### config.mk
export PLATFORM = ihp-sg13g2
export DESIGN_NAME = dmem_arbiter
export DESIGN_NICKNAME = d
export VERILOG_FILES = /design/src/rtl/dmem_arbiter.sv
export SDC_FILE = /design/constraint.sdc
export NUM_CORES = 1
export LEC_CHECK = 0
export CAP_MARGIN = 30
export CORE_AREA = 25 25 177 180
export CTS_BUF_LIST = sg13g2_buf_4 sg13g2_buf_8
export DETAILED_ROUTE_END_ITERATION = 10
export DIE_AREA = 0 0 202 205
export DONT_BUFFER_PORTS = 1
export GPL_TIMING_DRIVEN = 0
export HOLD_SLACK_MARGIN = 0.12
export SLEW_MARGIN = 0
export SYNTH_ARGS = -nofsm -noshare
export SYNTH_HDL_FRONTEND = slang
export SYNTH_SLANG_ARGS = --single-unit
export TNS_END_PERCENT = 20
### constraint.sdc
create_clock -name clk -period 1.65 [get_ports clk]
set_clock_uncertainty 0.2 [all_clocks]
set_input_delay 0.33 -clock clk [delete_from_list [all_inputs] [get_ports clk]]
set_output_delay 0.33 -clock clk [all_outputs]
set_load 0.1 [all_outputs]
### src/rtl/dmem_arbiter.sv
// Two-master round-robin arbiter in front of a single-port DataMem.
// One transaction in flight at a time: IDLE (grant/latch) -> ACCESS (drive memory) -> RESP (return data).
module dmem_arbiter #(
  parameter int addrWidth = 32,
  parameter int dataWidth = 32
) (
  input  logic                 clk,
  input  logic                 rst,
  input  logic                 m0Req,
  input  logic [addrWidth-1:0] m0Addr,
  input  logic [dataWidth-1:0] m0Din,
  input  logic [2:0]           m0MemOp,
  input  logic                 m0We,
  output logic                 m0Gnt,
  output logic                 m0RspValid,
  output logic [dataWidth-1:0] m0Dout,
  output logic                 m0Err,
  input  logic                 m1Req,
  input  logic [addrWidth-1:0] m1Addr,
  input  logic [dataWidth-1:0] m1Din,
  input  logic [2:0]           m1MemOp,
  input  logic                 m1We,
  output logic                 m1Gnt,
  output logic                 m1RspValid,
  output logic [dataWidth-1:0] m1Dout,
  output logic                 m1Err,
  output logic [addrWidth-1:0] memAddr,
  output logic [dataWidth-1:0] memDin,
  output logic [2:0]           memMemOp,
  output logic                 memWe,
  input  logic [dataWidth-1:0] memDout
);

  typedef enum logic [1:0] {IDLE, ACCESS, RESP} state_e;

  state_e               state_q, state_d;
  logic                 last_q, last_d;
  logic                 owner_q, owner_d;
  logic [addrWidth-1:0] addr_q, addr_d;
  logic [dataWidth-1:0] din_q, din_d;
  logic [2:0]           op_q, op_d;
  logic                 we_q, we_d;
  logic                 err_q, err_d;
  logic                 sel;
  logic [dataWidth-1:0] rsp_data;

  // Misaligned halfword/word accesses, reserved opcodes and unsigned-store opcodes all fault.
  function automatic logic access_fault(input logic [1:0] lsb, input logic [2:0] op,
                                        input logic we);
    case (op)
      3'd0:    access_fault = 1'b0;
      3'd1:    access_fault = lsb[0];
      3'd2:    access_fault = |lsb;
      3'd4:    access_fault = we;
      3'd5:    access_fault = lsb[0] | we;
      default: access_fault = 1'b1;
    endcase
  endfunction

  always_comb begin
    state_d    = state_q;
    last_d     = last_q;
    owner_d    = owner_q;
    addr_d     = addr_q;
    din_d      = din_q;
    op_d       = op_q;
    we_d       = we_q;
    err_d      = err_q;
    sel        = (m0Req & m1Req) ? ~last_q : m1Req;
    rsp_data   = '0;
    m0Gnt      = 1'b0;
    m1Gnt      = 1'b0;
    m0RspValid = 1'b0;
    m1RspValid = 1'b0;
    m0Dout     = '0;
    m1Dout     = '0;
    m0Err      = 1'b0;
    m1Err      = 1'b0;
    memAddr    = '0;
    memDin     = '0;
    memMemOp   = 3'd2;
    memWe      = 1'b0;

    case (state_q)
      IDLE: begin
        if (m0Req | m1Req) begin
          m0Gnt   = ~sel;
          m1Gnt   = sel;
          owner_d = sel;
          last_d  = sel;
          addr_d  = sel ? m1Addr  : m0Addr;
          din_d   = sel ? m1Din   : m0Din;
          op_d    = sel ? m1MemOp : m0MemOp;
          we_d    = sel ? m1We    : m0We;
          err_d   = access_fault(addr_d[1:0], op_d, we_d);
          state_d = ACCESS;
        end
      end
      ACCESS: begin
        memAddr  = addr_q;
        memDin   = din_q;
        memMemOp = op_q;
        memWe    = we_q & ~err_q;
        state_d  = RESP;
      end
      RESP: begin
        memAddr    = addr_q;
        memDin     = din_q;
        memMemOp   = op_q;
        rsp_data   = (we_q | err_q) ? '0 : memDout;
        m0RspValid = ~owner_q;
        m1RspValid = owner_q;
        m0Dout     = owner_q ? '0 : rsp_data;
        m1Dout     = owner_q ? rsp_data : '0;
        m0Err      = ~owner_q & err_q;
        m1Err      = owner_q & err_q;
        state_d    = IDLE;
      end
      default: state_d = IDLE;
    endcase

    // Reset silences every output, so a store caught in ACCESS never reaches memory.
    if (rst) begin
      m0Gnt      = 1'b0;
      m1Gnt      = 1'b0;
      m0RspValid = 1'b0;
      m1RspValid = 1'b0;
      m0Dout     = '0;
      m1Dout     = '0;
      m0Err      = 1'b0;
      m1Err      = 1'b0;
      memAddr    = '0;
      memDin     = '0;
      memMemOp   = 3'd2;
      memWe      = 1'b0;
    end
  end

  always_ff @(posedge clk) begin
    if (rst) begin
      state_q <= IDLE;
      last_q  <= 1'b1;
      owner_q <= 1'b0;
      addr_q  <= '0;
      din_q   <= '0;
      op_q    <= '0;
      we_q    <= 1'b0;
      err_q   <= 1'b0;
    end else begin
      state_q <= state_d;
      last_q  <= last_d;
      owner_q <= owner_d;
      addr_q  <= addr_d;
      din_q   <= din_d;
      op_q    <= op_d;
      we_q    <= we_d;
      err_q   <= err_d;
    end
  end

endmodule

# Yosys cells after proc, flatten, opt, wreduce, memory -nomap -nowiden
# Index checks and enable logic that the tools add are counted.
# W data, S select, Z words.
# classes
n_reduce_logical	5
multipliers	0
addsub	0
n_eq_ne	7
muxes	37
n_shift	0
magnitude_cmp	0
bitwise	11
n_div	0
# ops
operator	count
$mux W32	13
$mux W1	18
$mux W3	3
$eq A3 B3 Y1 const B	2
$pmux W1 S5	1
$and A1 B1 Y1	4
$not A1 Y1	4
$pmux W2 S2	1
$reduce_or A2 Y1	2
$eq A3 B1 Y1 const B	1
$eq A3 B2 Y1 const B	1
$logic_not A3 Y1	1
$or A1 B1 Y1	3
$eq A2 B1 Y1 const B	1
$eq A2 B2 Y1 const B	1
$logic_not A2 Y1	1
$mux W2	1
$ne A2 B2 Y1 const B	1
$reduce_and A2 Y1	1
# totals
ramBits	0
output_inout_bits	138
elab_cells	68
mem_bits_ro	0
n_memories	0
inputBits	172
latchBits	0
register_bits	73

# Longest topological paths before layout
# Gate-level depths: netlist (run 1).
# depth
ltp_word	6
mapped_depth	7
depth_no_buf	4

# Least setup slack after synthesis (run 1)
# OpenSTA, ideal clock, no wires.
# synth_path
path_type	input port to output port
startpoint	input port m0Req
endpoint	output port m1Gnt
required_ns	1.120
path_slack_ns	-0.350
path_stages	6
n_path_buf	3
t_arrival_ns	1.470
cell_sequence	and2_1 > buf_2 > nor4_2 > buf_8 > buf_8 > nor2b_1
# synth_via
elab_chain_len	5
elab_cells_between_ends	6
cone_classes	mux: 4; bitwise: 2
# synth_rtl
item	line	source
start, declared	9	input logic m0Req,
$and A1 B1 Y1	69	sel = (m0Req & m1Req) ? ~last_q : m1Req;
$mux W1	69	
$mux W1 *	86	if (m0Req | m1Req) begin
$mux W1 *	84	case (state_q)
$mux W1 *	123	if (rst) begin
end, declared	23	output logic m1Gnt,
# Every way passes the cells marked *; elsewhere a longest branch is shown, timed or not.

# Worst setup path in the final report (run 1)
# layout_path
startpoint	register state_q[0]
endpoint	output port m0Gnt
# layout_via
elab_chain_len	3
# layout_rtl
item	line	source
start, declared	36	state_e state_q, state_d;
start signal, assigned	150	state_q <= state_d;
$logic_not A2 Y1	84	
$mux W1	84	
$mux W1	123	
end, declared	14	output logic m0Gnt,
# Every way passes these cells.

==> results of run 1 <==
[state kept, by name, summed over array words and instances (netlist names)]
name / flops
addr_q: 32
din_q: 32
err_q: 1
last_q: 1
op_q: 3
owner_q: 1
state_q: 2
we_q: 1
[stage by stage]
stage / hold WS (ns) / setup TNS [ns] / area, µm² / cells
6_report: 0.128 / -17.22 / 13200 / 863
5_1_grt: 0.128 / -26.59 / 13200 / 863
4_1_cts: 0.128 / -28.41 / 12700 / 846
3_5_place_dp: 0.101 / -65.43 / 8720 / 664
3_3_place_gp: 0.0983 / -35.62 / 8410 / 621
2_1_floorplan: 0.0885 / -17.32 / 8410 / 621
[power breakdown]
group	internal [mW]	switching, mW	total (mW)
Combinational	0.594	0.693	1.29
Sequential	2.60	0.0593	2.66
Clock	0.762	0.506	1.27
Total	3.95	1.26	5.21
[cell usage in the layout (no fill, tap or decap), types with 6 or more instances in the layout]
cell | synthesis | routed
dlygate4sd3_1 | 0 | 132
tiehi | 1 | 73
dfrbpq_1 | 73 | 70
nor2_2 | 1 | 69
and2_2 | 0 | 67
nand2_1 | 87 | 66
a22oi_1 | 63 | 63
a21oi_1 | 67 | 62
buf_1 | 17 | 54
buf_8 | 8 | 36
buf_2 | 21 | 30
nand2_2 | 9 | 30
buf_16 | 0 | 22
buf_4 | 7 | 14
inv_1 | 7 | 12
nor2_1 | 79 | 11
nor3_1 | 11 | 10
and3_1 | 8 | 7
a21oi_2 | 1 | 6
[layout make-up]
type                       instances  area (µm²)
buffer                            50         985
clock buffer                      17         401
clock inverter                     7        38.1
fill                            1156        9640
inverter                           7        41.7
multi-input combinational        415        4160
sequential                        73        3580
tie                               73         530
timing repair buffer             221        3480
[layer usage]
metal	track usage	vias up	share of wire
Metal2	0.244	2584	0.50
Metal5	0	-	0.0011
Metal1	-	2465	-
Metal3	0.152	239	0.44
Metal4	0.00722	5	0.062
[worst max-delay path by stage]
stage | to | depth (start not counted) | from | slack (ns)
CTS | m1Gnt | 7 | last_q | -0.32
global placement | m0Gnt | 4 | rst | -0.48
finish | m0Gnt | 8 | state_q[0] | -0.23
floorplan | m0Dout[10] | 6 | rst | -0.28
global route | m0Gnt | 8 | state_q[0] | -0.29
detailed placement | m0Gnt | 7 | m1Req | -0.83
[worst min-delay path, cell delays in order, from the launching register on]
cell and delay [ns]:
dfrbpq_1 0.19, nor2_1 0.07, nor3_1 0.04
[cell families after synthesis]
| family | count (synthesis) |
|---|---|
| buffers and inverters | 60 |
| AOI/OAI and AO/OA | 136 |
| DFF | 73 |
| and+or+nand+nor | 279 |
| other | 1 |
[what timing repair did]
action	in CTS	in global routing
gates cloned	0	0
setup buffers	29	21
hold buffers	132	0
resized for setup	241	71
pin swaps	69	31
endpoints found under the setup margin	196	191
hold endpoints to repair	65	0
==> reports/results.ini, run 1 <==
[worst_setup_path]
cp.required_ns = 1.12
reg2reg_setup_slack_ns = 0.08
worstSetupPathType = reg -> out
cpMostUsedCell = buf_16
crit_chain = buf_1, nor2_2, and3_1, buf_8, buf_16, buf_16, buf_16, nor2b_2
critPathTopFamily = simple AND/OR/NAND/NOR gates
end_kind = output port
reg2reg_from = state_q[0]
timing.rr.end = addr_q[12]
cp_slowest_cell = nor2b_2
cp.arrival_ns = 1.35
crit_fanout = 4
slowest_delay_ns = 0.38
reg2regPathDepth = 10
cp-start-kind = flip-flop
crit_buf_inv = 5

[worst_hold_path]
whs_path_depth = 2
hold_class = reg -> reg
hold_path_end = err_q
min_from = err_q

[grt]
grt_pass1_wl_um = 44300
grtUsageTotal = 0.0979
grt_pass1_vias = 5212
grt_max_degree = 17
gr-total-overflow = 0
antenna_found_initial = 0

[status]
run_status = finished, violations left
violations = max-fanout violations, negative setup slack

[power]
ir_worst_vdd_mv = 8.89
p_leak_nw = 744
finalPower_mw = 5.21
p_per_area_mw_per_mm2 = 394

[die]
dieHeight_um = 205
core-area_mm2 = 0.0229
rows = 40
initial_core_util = 0.345
fp.dieArea_mm2 = 0.0414
pin_count = 310
nWellTaps = 0
die_width_um = 202

[synthesis]
synth_top_area_cell = dfrbpq_1
synth_top_area_share = 0.454
synth_comb_area_leader = simple AND/OR/NAND/NOR gates
syn_area_per_cell_um2 = 14.4
synth_compound_area_frac = 0.173
synthTopCellsByArea = dfrbpq_1, a22oi_1, nand2_1
synthFlopType = dfrbpq_1
synth_area_mm2 = 0.00789
ys_types = 24
synthSimpleGateAreaFrac = 0.291
synthCells = 549
ys_seq_area_frac = 0.454
synthMuxAreaShare = 0
ys_warn_count = 1
synth-seq-cells = 73
synthTopCellsByCount = nand2_1, nor2_1, dfrbpq_1, a21oi_1, and2_1
synth_xor_xnor_area_share = 0
synthMostInstantiatedCell = nand2_1

[detailed_routing]
drt_iter0_drc = 424
drtAntennaViolNets = 0
wl_metal3_um = 14100
drtPass1Iterations = 5
wl_per_cell_um = 37.2
avgViaCountPerCell = 6.13
wl_metal2_um = 16100
wl_metal4_um = 1980
routed_wl_um = 32100
vias = 5293
drc = 0

[placed_design]
io_buffers = 0
gp_congestion = 0.659
pre_cts_slack_ns = -0.834
place_hpwl_um = 22700

[clocking]
path_clk_slew_ns = 0.03
cts_tree = done
htreeDepth = 4
cts-root-buf = buf_8
cts_inserted_buffers = 17
cts_sinks = 73
clkLatencyLatePin_ns = 0.22
clockBufferDepth = 2

[sta]
tightest_slew_ns = 0.472
period_share = 1.14
setup_viol = 130
drv_fanout = 1
min_period_ns = 1.88
slew_headroom = 0.812
fin_ws_ns = -0.235
final_max_slew_viol_count = 0
max_freq_mhz = 531
hold_viol = 0
rsz0062_at_grt = true

[flow_run]
cap_violations = 0

[finish]
area_growth_pct = 67.6
nNetsFinal = 1030
diodes = 0
drive_above_1_share = 0.331
fin_util = 0.578

Note: power is estimated with default switching activity, not from simulation.
==> inputs of run 2 (changes only) <==
--- a/config.mk
+++ b/config.mk
@@ -7,11 +7,12 @@
 export LEC_CHECK = 0
 export CAP_MARGIN = 30
-export CORE_AREA = 25 25 177 180
+export CORE_AREA = 25 25 204 207
 export CTS_BUF_LIST = sg13g2_buf_4 sg13g2_buf_8
 export DETAILED_ROUTE_END_ITERATION = 10
-export DIE_AREA = 0 0 202 205
+export DIE_AREA = 0 0 229 232
 export DONT_BUFFER_PORTS = 1
 export GPL_TIMING_DRIVEN = 0
 export HOLD_SLACK_MARGIN = 0.12
+export PLACE_DENSITY = 0.41
 export SLEW_MARGIN = 0
 export SYNTH_ARGS = -nofsm -noshare
==> constraint.sdc (replaced) <==
create_clock -name clk -period 1.65 [get_ports clk]
set_clock_uncertainty 0.2 [all_clocks]
set_input_delay 0.4125 -clock clk [delete_from_list [all_inputs] [get_ports clk]]
set_output_delay 0.4125 -clock clk [all_outputs]
set_load 0.1 [all_outputs]
==> reports/results.ini, run 2 (same netlist as run 1, synthesis figures left out) <==
[finish]
area_growth_pct = 58.0
nNetsFinal = 974
multi_input_area_mm2 = 0.00416
top_regs = addr_q (32), din_q (32), op_q (3)
ff_latch_area_mm2 = 0.00359
fillers = 1984
diodes = 0
final_cell_mix = dlygate4sd3_1, tiehi, nor2_2
final_common_cell = dlygate4sd3_1
drive_above_1_share = 0.358
fin_util = 0.393

[die]
pin_count = 310
nWellTaps = 0
dieHeight_um = 232
core-area_mm2 = 0.0317
initial_core_util = 0.249
die_width_um = 229
rows = 47
fp.dieArea_mm2 = 0.0531

[detailed_routing]
wl_per_cell_um = 38.0
routed_wl_um = 30600
drc = 0
vias = 4662
avgViaCountPerCell = 5.78
drtPass1Iterations = 4
drt_iter0_drc = 263
drtAntennaViolNets = 0

[clocking]
htreeDepth = 4
clockBufferDepth = 2
cts_sinks = 73
cts_inserted_buffers = 17
cts_tree = done
cts-root-buf = buf_8
path_clk_slew_ns = 0.03
clkLatencyLatePin_ns = 0.22

[status]
violations = max-fanout violations, negative setup slack
run_status = finished, violations left

[sta]
drv_fanout = 1
rsz0062_at_grt = true
hold_viol = 0
max_freq_mhz = 516
period_share = 1.17
min_period_ns = 1.94
whs_ns = 0.118
tns_ns = -29.89
fin_ws_ns = -0.288
final_max_slew_viol_count = 0
setup_viol = 136
tightest_slew_ns = 0.461
slew_headroom = 0.816

[grt]
gr-total-overflow = 0
grt_pass1_wl_um = 41900
grtUsageTotal = 0.0745
grt_pass1_vias = 4833
antenna_found_initial = 0
grt_max_degree = 17

[worst_hold_path]
min_from = owner_q
hold_class = reg -> reg

[power]
p_per_area_mw_per_mm2 = 414
ir_worst_vdd_mv = 7.95
finalPower_mw = 5.15
p_leak_nw = 1310

[placed_design]
pre_cts_slack_ns = -0.993
io_buffers = 0
place_hpwl_um = 24700
gp_congestion = 0.636

[worst_setup_path]
crit_fanout = 8
reg2reg_from = state_q[0]
cp.required_ns = 1.04
timing.critical_path.from = state_q[0]
end_kind = output port
cp-start-kind = flip-flop
cp.arrival_ns = 1.33
worstSetupPathType = reg -> out

[flow_run]
cap_violations = 0

-- run 2: changes by cell type in the layout (fill, tap and decap cells not counted), moves of 2 or more --
cell / delta
a21oi_1: -2
a21oi_2: +2
buf_1: -9
buf_2: -5
buf_4: +2
buf_8: +2
dfrbpq_1: -2
dfrbpq_2: +2
dlygate4sd3_1: -46
-- run 2: metal layers --
layer   vias to the layer above  track usage  wire (µm)
Metal4                        2      0.00228        817
Metal3                      123        0.119      13700
Metal5                        -            0         19
Metal1                     2343            -          -
Metal2                     2194        0.183      16100
-- run 2: report_power, final --
part	internal, mW	switching, mW
combinational	0.549	0.661
sequential	2.60	0.0550
clock	0.762	0.528
-- run 2: what timing repair did --
| item | 4_1_cts | 5_1_grt |
|---|---|---|
| gates resized for setup | 202 | 48 |
| setup buffers | 34 | 11 |
| pin swaps | 61 | 41 |
| endpoints found under the setup margin | 196 | 195 |
| hold endpoints to repair | 64 | 12 |
| hold buffers | 74 | 12 |
-- run 2: cell type report --
| cell class | instances | area share |
|---|---|---|
| repair buffers | 166 | 0.217 |
| clock inverters | 7 | 0.00306 |
| plain buffers | 49 | 0.0788 |
| flip-flops and latches | 73 | 0.288 |
| multi-input cells | 415 | 0.334 |
| inverters | 7 | 0.00466 |
| clock buffers | 17 | 0.0322 |
| tie cells | 73 | 0.0425 |
-- run 2: critical path, cell delays in order, from the launching register on --
cell,delay [ns]
dfrbpq_2,0.19
nand2b_2,0.12
nor2_2,0.07
nand2_1,0.06
buf_4,0.11
buf_4,0.10
buf_8,0.09
nor2_2,0.36
-- run 2: through the flow --
step                instance area, µm²  std cells
finish                           12500        807
global route                     12500        807
CTS                              12100        794
detailed placement                9150        667
global placement                  8820        621
floorplan                         8820        621
-- run 2: worst paths after layout --
check	to	slack, ns	cells past startpoint
hold reg to reg	owner_q	0.12	2
hold / removal	owner_q	0.12	2
setup reg to reg	addr_q[3]	0.07	9
setup / recovery	m1Dout[27]	-0.29	7
==> inputs of run 3 (changes only) <==
- TNS_END_PERCENT: 20 -> 1
==> reports/results.ini, run 3 (same netlist as run 1, synthesis figures left out) <==
[power]
ir_worst_vdd_mv = 4.89
p_leak_nw = 1330
finalPower_mw = 5.09
p_per_area_mw_per_mm2 = 423

[worst_setup_path]
worstSetupPathType = reg -> out
cp.arrival_ns = 1.35
reg2reg_setup_slack_ns = -0.27
cp.required_ns = 1.04
timing.rr.end = din_q[11]
reg2regPathDepth = 19
reg2reg_from = last_q
timing.critical_path.from = state_q[0]
cp-start-kind = flip-flop
crit_fanout = 8
end_kind = output port

[grt]
antenna_found_initial = 0
grtUsageTotal = 0.0726
grt_max_degree = 17
grt_pass1_vias = 4769
gr-total-overflow = 0
grt_pass1_wl_um = 41400

[finish]
layout.cells.non_filler = 795
design_area_mm2 = 0.0120
top_regs = addr_q (32), din_q (32), op_q (3)
nNetsFinal = 962
final_cell_mix = nand2_1, tiehi, dlygate4sd3_1
drive_above_1_share = 0.356
diodes = 0
fillers = 2009
area_growth_pct = 52.7
final_common_cell = nand2_1
fin_util = 0.380

[flow_run]
cap_violations = 0

[sta]
fin_ws_ns = -0.314
tightest_slew_ns = 0.464
setup_viol = 146
final_max_slew_viol_count = 0
max_freq_mhz = 509
hold_viol = 0
slew_headroom = 0.815
min_period_ns = 1.96
period_share = 1.19
drv_fanout = 1
rsz0062_at_grt = true

[status]
run_status = finished, violations left
violations = max-fanout violations, negative setup slack

[detailed_routing]
vias = 4727
avgViaCountPerCell = 5.95
wl_per_cell_um = 38.3
drtPass1Iterations = 5
routed_wl_um = 30500
drc = 0
drtAntennaViolNets = 0
drt_iter0_drc = 305

[die]
rows = 47
die_width_um = 229
dieHeight_um = 232
fp.dieArea_mm2 = 0.0531
nWellTaps = 0
initial_core_util = 0.249
pin_count = 310
core-area_mm2 = 0.0317

[clocking]
cts_inserted_buffers = 17
path_clk_slew_ns = 0.03
htreeDepth = 4
clockBufferDepth = 2
clkLatencyLatePin_ns = 0.23
cts_sinks = 73
cts-root-buf = buf_8
cts_tree = done

[placed_design]
post_dp_cell_area_mm2 = 0.00900
gp_congestion = 0.647
place_hpwl_um = 24700
io_buffers = 0
placedCellCount = 669

[worst_hold_path]
hold_class = reg -> reg
whs_path_depth = 2
hold_path_end = op_q[0]
min_from = op_q[0]

==> run 3: cell count changes in the layout (fill, tap and decap cells not counted), sizes merged <==
cell,delta
buf,+4
dlygate4sd3,-16
==> run 3: critical path, cell delays in order (launching register included) <==
cell	delay (ns)
dfrbpq_2	0.20
nand2b_2	0.13
nor2_2	0.08
nand2b_1	0.09
buf_8	0.11
buf_8	0.08
buf_16	0.08
nor2_2	0.35
==> run 3: report_power, final <==
part / switching [mW] / internal [mW] / total [mW]
Sequential: 0.0577 / 2.60 / 2.66
Combinational: 0.648 / 0.496 / 1.14
Clock: 0.526 / 0.762 / 1.29
Total: 1.23 / 3.86 / 5.09
==> run 3: stage by stage <==
stage	TNS, ns	worst slack, ns	hold WS, ns
after global placement	-49.77	-0.503	0.104
after global routing	-47.90	-0.415	0.122
after CTS	-44.26	-0.367	0.120
after floorplan	-20.90	-0.239	0.0885
after detailed placement	-92.50	-0.922	0.109
final	-33.98	-0.314	0.117
==> run 3: area by class of cell <==
cell class | count | area, µm² | share of cell area
clock buffer | 17 | 401 | 0.0333
clock inverter | 7 | 38.1 | 0.00316
timing repair buffer | 151 | 2380 | 0.197
sequential | 73 | 3590 | 0.298
inverter | 7 | 54.4 | 0.00452
multi-input combinational | 415 | 4130 | 0.343
tie | 73 | 530 | 0.0440
buffer | 52 | 929 | 0.0771
==> run 3: worst max-delay path by stage <==
stage | endpoint | slack [ns] | depth (start not counted)
2_1_floorplan | m1Gnt | -0.24 | 6
6_report | m0Dout[21] | -0.31 | 7
3_3_place_gp | memAddr[11] | -0.50 | 5
3_5_place_dp | m1Gnt | -0.92 | 8
5_1_grt | m0Dout[10] | -0.41 | 7
4_1_cts | m1Gnt | -0.37 | 7
==> run 3: routing by layer <==
layer / GRT usage / part of all wire / wire length [µm]
Metal5: 0 / 0 / 0
Metal4: 0.000407 / 0.027 / 821
Metal3: 0.119 / 0.47 / 14200
Metal2: 0.176 / 0.51 / 15400
==> run 3: repair_timing <==
item | in CTS | in global routing
setup endpoints to repair | 196 | 187
gates resized for setup | 183 | 48
pin swaps | 86 | 44
hold buffers | 69 | 1
setup buffers | 26 | 9
endpoints found under the hold margin | 62 | 1
